File: src/rtl/iir_post_decimator.sv
// Boxcar decimator: averages each block of `decim` samples and queues the
// results in a show-ahead FIFO drained by a valid/ready consumer.
module iir_post_decimator #(
    parameter int bitwidth   = 32,
    parameter int decim      = 4,
    parameter int fifo_depth = 8
) (
    input  logic                          clk,
    input  logic                          rst_n,
    input  logic                          in_en,
    input  logic [bitwidth-1:0]           din,
    output logic [bitwidth-1:0]           dout,
    output logic                          dout_valid,
    input  logic                          dout_ready,
    output logic [$clog2(fifo_depth):0]   fifo_count,
    output logic                          overflow
);
    localparam int SH = $clog2(decim);
    localparam int AW = bitwidth + SH;
    localparam int PW = $clog2(fifo_depth);
    localparam int CW = PW + 1;

    logic [SH-1:0]        phase;
    logic signed [AW-1:0] acc;
    logic signed [AW-1:0] din_ext;
    logic signed [AW-1:0] sum;
    logic [bitwidth-1:0]  result;
    logic [bitwidth-1:0]  mem [fifo_depth];
    logic [PW-1:0]        wr_ptr;
    logic [PW-1:0]        rd_ptr;
    logic                 blk_done;
    logic                 full;
    logic                 pop;
    logic                 do_push;

    assign din_ext  = signed'({{SH{din[bitwidth-1]}}, din});
    assign sum      = acc + din_ext;
    // Taking the upper bits of the exact sum is the floor-shift, truncated.
    assign result   = sum[AW-1:SH];
    assign blk_done = in_en && (phase == SH'(decim - 1));

    assign dout_valid = (fifo_count != '0);
    assign dout       = dout_valid ? mem[rd_ptr] : '0;
    assign full       = (fifo_count == CW'(fifo_depth));
    assign pop        = dout_valid && dout_ready;
    // A full FIFO still takes the push when the head leaves in the same cycle.
    assign do_push    = blk_done && (!full || pop);

    always_ff @(posedge clk) begin
        if (!rst_n) begin
            phase      <= '0;
            acc        <= '0;
            wr_ptr     <= '0;
            rd_ptr     <= '0;
            fifo_count <= '0;
            overflow   <= 1'b0;
        end else begin
            if (in_en) begin
                phase <= phase + 1'b1;
                acc   <= (phase == '0) ? din_ext : sum;
            end
            if (do_push)
                wr_ptr <= wr_ptr + 1'b1;
            if (pop)
                rd_ptr <= rd_ptr + 1'b1;
            fifo_count <= fifo_count + CW'(do_push) - CW'(pop);
            if (blk_done && full && !pop)
                overflow <= 1'b1;
        end
    end

    always_ff @(posedge clk) begin
        if (rst_n && do_push)
            mem[wr_ptr] <= result;
    end
endmodule

File: config.mk
export PLATFORM = asap7
export DESIGN_NAME = iir_post_decimator
export DESIGN_NICKNAME = d
export VERILOG_FILES = /design/src/rtl/iir_post_decimator.sv
export SDC_FILE = /design/constraint.sdc
export NUM_CORES = 1
export LEC_CHECK = 0
export BUFFER_PORTS_ARGS = -buffer_cell BUFx3_ASAP7_75t_R
export CAP_MARGIN = 25
export CELL_PAD_IN_SITES_DETAIL_PLACEMENT = 1
export CELL_PAD_IN_SITES_GLOBAL_PLACEMENT = 1
export CORE_ASPECT_RATIO = 0.6
export CORE_MARGIN = 3
export CORE_UTILIZATION = 51
export CORNER = WC
export CTS_BUF_LIST = BUFx4_ASAP7_75t_R
export DETAILED_ROUTE_END_ITERATION = 8
export PLACE_DENSITY_LB_ADDON = 0.1
export SYNTH_ARGS = -nofsm -noshare
export SYNTH_HDL_FRONTEND = slang
export SYNTH_SLANG_ARGS = --single-unit
File: constraint.sdc
# times in ps, capacitances in fF
create_clock -name clk -period 799 [get_ports clk]
set_input_delay 159.8 -clock clk [delete_from_list [all_inputs] [get_ports clk]]
set_output_delay 159.8 -clock clk [all_outputs]
set_load 1 [all_outputs]
==> results.yml, run 1 <==
routing:
  drt_iter0_markers: 374
  routed_wirelength_um: 6050
  drc_errors: 0
  route.m3.wl_um: 2660
  via_count: 17445
  wl_per_cell_um: 2.79
  ant_nets: 0
  drt-m2-wl_um: 2580
  routed_via_density: 8.05
  first_pass_iters: 4
  wl_m4_um: 597
synth:
  yosysMostFrequentCell: "AO21x1"
  ys_ff_latch: 306
  synth_area_leaders: "DFFHQNx1, AO21x1, OA211x2"
  postSynthAreaPerCell_um2: 0.122
  ys.flop_type: "DFFHQNx1"
  synth_nets: 2038
  ys_types: 40
  yosys.area.top_type: "DFFHQNx1"
  yosys_warnings: 1
  synth_top_area_share_pct: 36.7
  yosys-top-cells-count: "AO21x1, DFFHQNx1, INVx1"
  syn_area_um2: 243
  synth_seq_area_share_pct: 36.7
  syn_inst: 2000
  synthArstFlopShare_pct: 0
finish:
  fillers: 3289
  antenna_cells: 0
  layout-drive-gt1-share_pct: 33.6
  area_growth_pct: 3.63
  nets: 2027
  finish.utilization_pct: 54.3
  layoutNonFillerInstCount: 2167
floorplan:
  die_w_um: 34.2
  initial_utilization_pct: 52.4
  fp.coreArea_um2: 463
  die_h_um: 22.9
  core.rowCount: 61
  boundaryPins: 74
  fp.dieArea_um2: 783
clocking:
  cts_sinks: 306
  cts_tree: "built"
  clk_pin_slew_ps: 29
  cts-buffers-inserted: 51
  postCtsHoldBufs: 0
  htreeDepth: 2
  insertion_delay_ps: 148
  root_buffer: "BUFx4"
  clockBufferDepth: 3
setup_path:
  worstSetupPathType: "reg -> out"
  start_kind: "flip-flop"
  crit_path_end_kind: "output pin"
  worstRegToRegCells: 10
  worstPathRequired_ps: 639
  path_max_fanout: 59
  critPathArrivalTime_ps: 629
global_routing:
  grt-ovfl-total: 0
  grt_pass1_vias: 15992
  grt_usage_pct: 8.93
  grt_first_pass_wirelength_um: 9000
  grt_max_degree: 63
sta:
  fmax_ghz: 1.27
  tightest_slew_ps: 260
  hold_ws_ps: 72.1
  worst_slack_ps: 10.5
  period_share_pct: 98.7
  relSlewSlack_pct: 18.6
  period_minus_slack_ps: 788
  finClkSkew_ps: 13.5
  rsz0062_at_grt: "yes"
  drv_slew: 0
  hold_violations: 0
  setup_viol: 0
pwr:
  power_density_mw_per_mm2: 4310
  power_mw: 1.09
  p_leak_nw: 3220
  peakVddDrop_v: 0.00139
placed_design:
  port_buffers: 73
  place_ws_ps: 38.1
  gp_congestion: 0.561
  place_inst: 2089
  place_hpwl_um: 3990
min_path:
  holdPathStages: 2
  hp-class: "in -> reg"
status:
  status: "completed"
run:
  maxCapViolCount: 0
[per-layer routing]
layer | global-route usage (%) | up-vias | share of wire, %
M7 | 0 | - | 0
M6 | 0 | 0 | 0
M5 | 2.10 | 0 | 3.4
M4 | 2.16 | 165 | 9.9
M3 | 16.5 | 893 | 44
M2 | 22.7 | 9754 | 43
M1 | - | 6633 | -
[placed cells by master, fill, tap and decap left out, drive strengths merged, types with 32 or more instances in the layout]
cell    instances
OA211         165
AO21          352
NOR2          171
OA21           32
OR3            54
BUF           184
INV           192
XNOR2          55
AND2          169
NAND2         141
DFFHQN        306
AND3           52
[registers in the layout, indices dropped and copies added, names as in the netlist, named ones only]
name	flops
acc	34
fifo_count	4
mem	256
overflow	1
phase	2
rd_ptr	3
wr_ptr	3
[timing repair]
action                                 4_1_cts  5_1_grt
setup buffers                                0        0
endpoints found under the hold margin        0        0
setup endpoints to repair                    0       12
gates resized for setup                      0        5
[area by class of cell]
class / instances / area [µm²] / share of cell area, %
repair buffers: 112 / 9.91 / 3.94
flip-flops and latches: 306 / 89.3 / 35.5
well taps: 153 / 4.46 / 1.77
inverters: 186 / 8.19 / 3.25
clock inverters: 6 / 0.379 / 0.151
clock buffers: 72 / 7.35 / 2.92
multi-input cells: 1332 / 132 / 52.5
[per-stage QoR]
step / TNS [ps] / area, µm²
2_1_floorplan: 0 / 243
3_3_place_gp: 0 / 244
3_5_place_dp: 0 / 244
4_1_cts: 0 / 252
5_1_grt: -0.693 / 252
6_report: 0 / 252
[critical path: stages, from the launching register on]
cell and delay (ps):
DFFHQNx3 129, BUFx6f 58, OA211x2 111, OR3x1 47, OA211x2 57, BUFx3 32
[report_power, final]
part	leakage, nW	switching, mW	internal, mW
Clock	124	0.126	0.127
Sequential	907	0.0174	0.395
Combinational	2180	0.204	0.212
Total	3220	0.348	0.734
[final timing paths]
kind / start / end / slack [ps]
min: rst_n / fifo_count[3]$_SDFF_PN0_ / 72
max: flip-flop / dout[22] / 11
max reg2reg: acc[7]$_SDFFE_PN0P_ / mem[3][25]$_DFFE_PP_ / 126
min reg2reg: mem[7][12]$_DFFE_PP_ / mem[7][12]$_DFFE_PP_ / 97
[kinds of logic after synthesis]
logic type	synth area share [%]
simple gates	22.8
xor+xnor	4.84
compound gates	25.8
fa+ha+maj	0.978
flops	36.7
buf+inv	8.87
(Power assumes the default switching activity.)
==> run 2: changes to the inputs <==
--- a/config.mk
+++ b/config.mk
@@ -10,7 +10,6 @@
 export CELL_PAD_IN_SITES_DETAIL_PLACEMENT = 1
 export CELL_PAD_IN_SITES_GLOBAL_PLACEMENT = 1
 export CORE_ASPECT_RATIO = 0.6
-export CORE_MARGIN = 3
 export CORE_UTILIZATION = 51
 export CORNER = WC
 export CTS_BUF_LIST = BUFx4_ASAP7_75t_R
==> run 2 against run 1 <==
Net effect:
- sequential power hardly changed
- die area is 27% lower
- sequential share of layout area is 0.10 points lower
- highest routed layer unchanged
- critical endpoint is now dout[15]
- critical path depth stayed put
==> results.yml, run 2 (synthesis gave the netlist of run 1 again) <==
status:
  status: "completed"
floorplan:
  boundaryPins: 74
  fp.coreArea_um2: 471
  fp.dieArea_um2: 571
  die_w_um: 30.2
  core.rowCount: 62
  initial_utilization_pct: 51.6
  die_h_um: 18.9
clocking:
  root_buffer: "BUFx4"
  postCtsHoldBufs: 0
  cts_sinks: 306
  clockBufferDepth: 3
  cts-buffers-inserted: 51
  cts_tree: "built"
  insertion_delay_ps: 148
  htreeDepth: 2
  clk_pin_slew_ps: 31
global_routing:
  grt_max_degree: 87
  grt_first_pass_wirelength_um: 8990
  grt-ovfl-total: 0
  grt_usage_pct: 12.4
  grt_pass1_vias: 16174
sta:
  tns_ps: 0
  period_minus_slack_ps: 778
  tightest_slew_ps: 264
  worst_slack_ps: 21.4
  period_share_pct: 97.3
  setup_viol: 0
  hold_violations: 0
  rsz0062_at_grt: "no"
  drv_slew: 0
  finClkSkew_ps: 13.1
  fmax_ghz: 1.29
  relSlewSlack_pct: 17.6
placed_design:
  port_buffers: 73
  gp_congestion: 0.568
  place_ws_ps: 38.4
  place_inst: 2090
  place_hpwl_um: 3810
routing:
  wl_m4_um: 604
  drt_iter0_markers: 361
  routed_via_density: 8.14
  drt-m2-wl_um: 2570
  route.m3.wl_um: 2650
  via_count: 17720
  routed_wirelength_um: 5960
  drc_errors: 0
  first_pass_iters: 4
  wl_per_cell_um: 2.74
  ant_nets: 0
finish:
  area_growth_pct: 3.92
  layoutNonFillerInstCount: 2177
  antenna_cells: 0
  finish.utilization_pct: 53.6
  regArea_um2: 89.3
  final_common_cell: "AO21x1"
  nets: 2031
  top_register: "mem"
  largest_register_ffs: 256
  fillers: 3347
  multi_input_area_um2: 132
  biggestRegsByFlops: "mem: 256 flops, acc: 34 flops, fifo_count: 4 flops"
  layout-drive-gt1-share_pct: 33.8
  final_cell_mix: "AO21x1, DFFHQNx1, INVx1"
min_path:
  holdPathStages: 2
  hp-class: "in -> reg"
setup_path:
  path_max_fanout: 86
  worstRegToRegCells: 10
  start_kind: "flip-flop"
  critPathArrivalTime_ps: 618
  worstPathRequired_ps: 639
  worstSetupPathType: "reg -> out"
  crit_path_end_kind: "output pin"
pwr:
  seq_power_share_pct: 37.8
  sw_frac_of_total_pct: 32.3
  power.internal_mw: 0.735
  power_density_mw_per_mm2: 4320
  clkPwrFrac_pct: 23.4
  power_mw: 1.09
  peakVddDrop_v: 0.00177
  power.share.combinational_pct: 38.8
  p_leak_nw: 3230
  switchingPower_mw: 0.353
run:
  maxCapViolCount: 0
[run 2: changes by cell type in the layout (fill, tap and decap cells not counted)]
cell,change
BUFx2,+8
BUFx3,-4
INVx2,+4
BUFx12f,+2
BUFx6f,-2
BUFx4f,+1
BUFx5,-1
INVx3,-1
[run 2: layout make-up]
cell class                 instances  share of cell area, %
clock inverter                     9                  0.214
multi-input combinational       1332                   52.4
inverter                         186                   3.24
clock buffer                      72                   2.91
timing repair buffer             116                   4.11
tap                              156                   1.80
sequential                       306                   35.4
[run 2: through the flow]
step / hold WS, ps / area (µm²)
floorplan: 94.2 / 243
global placement: 96.5 / 244
detailed placement: 96.8 / 244
CTS: 31.6 / 252
global route: 25.0 / 253
finish: 40.5 / 253
[run 2: per-layer routing]
| metal | GRT usage (%) | part of all wire, % | vias up |
|---|---|---|---|
| M1 | - | - | 6646 |
| M2 | 32.8 | 43 | 9931 |
| M3 | 23.4 | 44 | 1007 |
| M4 | 2.53 | 10 | 136 |
| M5 | 2.07 | 2.2 | 0 |
| M6 | 0 | 0 | 0 |
| M7 | 0 | 0 | - |
[run 2: final timing paths]
path / to / slack [ps] / from
setup / recovery: dout[15] / 21 / flip-flop
hold / removal: wr_ptr[1]$_SDFFE_PN0P_ / 40 / rst_n
setup reg to reg: acc[27]$_SDFFE_PN0P_ / 115 / acc[7]$_SDFFE_PN0P_
hold reg to reg: mem[1][25]$_DFFE_PP_ / 98 / mem[1][25]$_DFFE_PP_
[run 2: power groups by stage]
stage | sequential [mW] | combinational (mW) | clock, mW
finish | 0.413 | 0.424 | 0.255
CTS | 0.413 | 0.422 | 0.258
global placement | 0.425 | 0.418 | 0
global route | 0.414 | 0.444 | 0.272
detailed placement | 0.425 | 0.421 | 0
floorplan | 0.421 | 0.354 | 0
[run 2: timing repair]
item | CTS | global route
setup buffers | 0 | 6
endpoints found under the hold margin | 0 | 0
resized for setup | 0 | 10
endpoints found under the setup margin | 0 | 21
[run 2: critical path, stage by stage (launching register included)]
cell	delay [ps]
DFFHQNx3	137
BUFx12f	61
OA211x2	86
OR3x1	49
OA211x2	58
BUFx3	32
==> run 3: changes to the inputs <==
--- a/config.mk
+++ b/config.mk
@@ -5,11 +5,10 @@
 export SDC_FILE = /design/constraint.sdc
 export NUM_CORES = 1
 export LEC_CHECK = 0
-export BUFFER_PORTS_ARGS = -buffer_cell BUFx3_ASAP7_75t_R
+export BUFFER_PORTS_ARGS = -buffer_cell BUFx2_ASAP7_75t_R
 export CAP_MARGIN = 25
 export CELL_PAD_IN_SITES_DETAIL_PLACEMENT = 1
 export CELL_PAD_IN_SITES_GLOBAL_PLACEMENT = 1
-export CORE_ASPECT_RATIO = 0.6
 export CORE_UTILIZATION = 51
 export CORNER = WC
 export CTS_BUF_LIST = BUFx4_ASAP7_75t_R
==> run 3 against run 2 <==
Net effect:
- global-route usage fell by 0.47 points
- sequential share of layout area rose by 0.078 points
- die area fell by 0.50%
==> results.yml, run 3 (synthesis gave the netlist of run 1 again) <==
routing:
  drt_iter0_markers: 428
  routed_via_density: 7.92
  wl_m4_um: 518
  routed_wirelength_um: 5680
  wl_per_cell_um: 2.61
  highest_layer: "M6"
  via_count: 17232
  drt-m2-wl_um: 2350
  first_pass_iters: 4
  route.m3.wl_um: 2700
  ant_nets: 0
  drc_errors: 0
finish:
  final_common_cell: "AO21x1"
  largest_register_ffs: 256
  top_register: "mem"
  nets: 2027
  area_growth_pct: 3.70
  final_cell_mix: "AO21x1, DFFHQNx1, INVx1"
  biggestRegsByFlops: "mem: 256 flops, acc: 34 flops, fifo_count: 4 flops"
  fillers: 3309
  layout-drive-gt1-share_pct: 33.7
  antenna_cells: 0
floorplan:
  die_h_um: 23.8
  fp.dieArea_um2: 568
  fp.coreArea_um2: 470
  die_w_um: 23.8
  boundaryPins: 74
  initial_utilization_pct: 51.7
  core.rowCount: 80
setup_path:
  worstSetupPathType: "reg -> out"
  crit_cells: 5
  critPathArrivalTime_ps: 615
  worstPathCellList: "BUFx8 > OA211x2 > OR3x1 > OA211x2 > BUFx2"
  crit_top_cell: "OA211x2"
  crit_path_end_kind: "output pin"
  r2r_end: "mem[7][25]$_DFFE_PP_"
  critPathCapture: "dout[20]"
  worstPathRequired_ps: 639
  timing.rr.start: "acc[7]$_SDFFE_PN0P_"
  crit_family: "flip-flops"
  worst_path_max_delay_cell: "DFFHQNx3"
  cp_slowest_stage_delay_ps: 148
  worst-path-buf-inv: 2
  start_kind: "flip-flop"
  worstRegToRegCells: 10
  reg2reg_slack_ps: 122
  path_max_fanout: 49
global_routing:
  grt_pass1_vias: 16130
  grt_first_pass_wirelength_um: 8630
  grt-ovfl-total: 0
  grt_usage_pct: 12.0
  grt_max_degree: 70
sta:
  setup_viol: 0
  worst_slack_ps: 24.3
  finClkSkew_ps: 14.5
  period_share_pct: 97.0
  period_minus_slack_ps: 775
  tightest_slew_ps: 256
  rsz0062_at_grt: "no"
  drv_slew: 0
  fmax_ghz: 1.29
  hold_violations: 0
  relSlewSlack_pct: 20.1
  tns_ps: 0
  hold_ws_ps: 46.6
clocking:
  root_buffer: "BUFx4"
  insertion_delay_ps: 155
  clk_pin_slew_ps: 29
  cts_sinks: 306
  clockBufferDepth: 3
  cts_tree: "built"
  cts-buffers-inserted: 53
  postCtsHoldBufs: 0
  htreeDepth: 2
placed_design:
  gp_congestion: 0.556
  place_hpwl_um: 3680
  place_ws_ps: 40.6
  port_buffers: 73
min_path:
  hp-start: "rst_n"
  holdPathStages: 2
  hp-class: "in -> reg"
status:
  status: "completed"
run:
  maxCapViolCount: 0
pwr:
  peakVddDrop_v: 0.00173
  p_leak_nw: 3200
  power_density_mw_per_mm2: 4310
[run 3: repair_timing]
action,4_1_cts,5_1_grt
resized for setup,5,11
setup buffers,0,2
endpoints found under the hold margin,0,0
setup endpoints to repair,9,30
[run 3: worst min path at each step]
| stage | end |
|---|---|
| 4_1_cts | wr_ptr[1]$_SDFFE_PN0P_ |
| 2_1_floorplan | acc[1]$_SDFFE_PN0P_ |
| 3_5_place_dp | mem[0][0]$_DFFE_PP_ |
| 3_3_place_gp | mem[7][7]$_DFFE_PP_ |
| 5_1_grt | wr_ptr[1]$_SDFFE_PN0P_ |
| 6_report | wr_ptr[1]$_SDFFE_PN0P_ |
[run 3: cell type report]
class	count	area [µm²]	share of cell area [%]
sequential	306	89.3	35.4
clock buffer	78	7.96	3.16
tap	160	4.67	1.85
inverter	186	8.21	3.26
timing repair buffer	110	9.32	3.70
multi-input combinational	1332	132	52.5
clock inverter	5	0.306	0.122
[run 3: report_power, final]
part	internal, mW	total, mW	switching [mW]	leakage [nW]
Sequential	0.395	0.414	0.0181	907
Clock	0.137	0.262	0.126	133
Combinational	0.204	0.409	0.202	2160
Total	0.736	1.09	0.346	3200
[run 3: worst register-to-register path, stage delays in order, from the launching register on]
cell and delay [ps]:
DFFHQNx1 100, INVx1 44, OA211x2 70, AO21x1 49, AO21x1 53, AOI221x1 33
AND3x2 57, OR4x1 29, AND5x1 132, NOR2x1 61, AO21x1 41
[run 3: per-layer routing]
| layer | GRT usage (%) | vias to the layer above |
|---|---|---|
| M1 | - | 6636 |
| M2 | 29.2 | 9683 |
| M3 | 24.1 | 778 |
| M4 | 3.00 | 132 |
| M5 | 1.91 | 3 |
| M6 | 0 | 0 |
| M7 | 0 | - |
[run 3: through the flow]
stage | util, % | instances | total power [mW] | area, µm²
2_1_floorplan | - | 2000 | 0.776 | 243
3_3_place_gp | 51.7 | 2092 | 0.831 | 243
3_5_place_dp | 51.7 | 2092 | 0.834 | 243
4_1_cts | 53.5 | 2175 | 1.09 | 252
5_1_grt | 53.6 | 2177 | 1.12 | 252
6_report | 53.6 | 2177 | 1.09 | 252
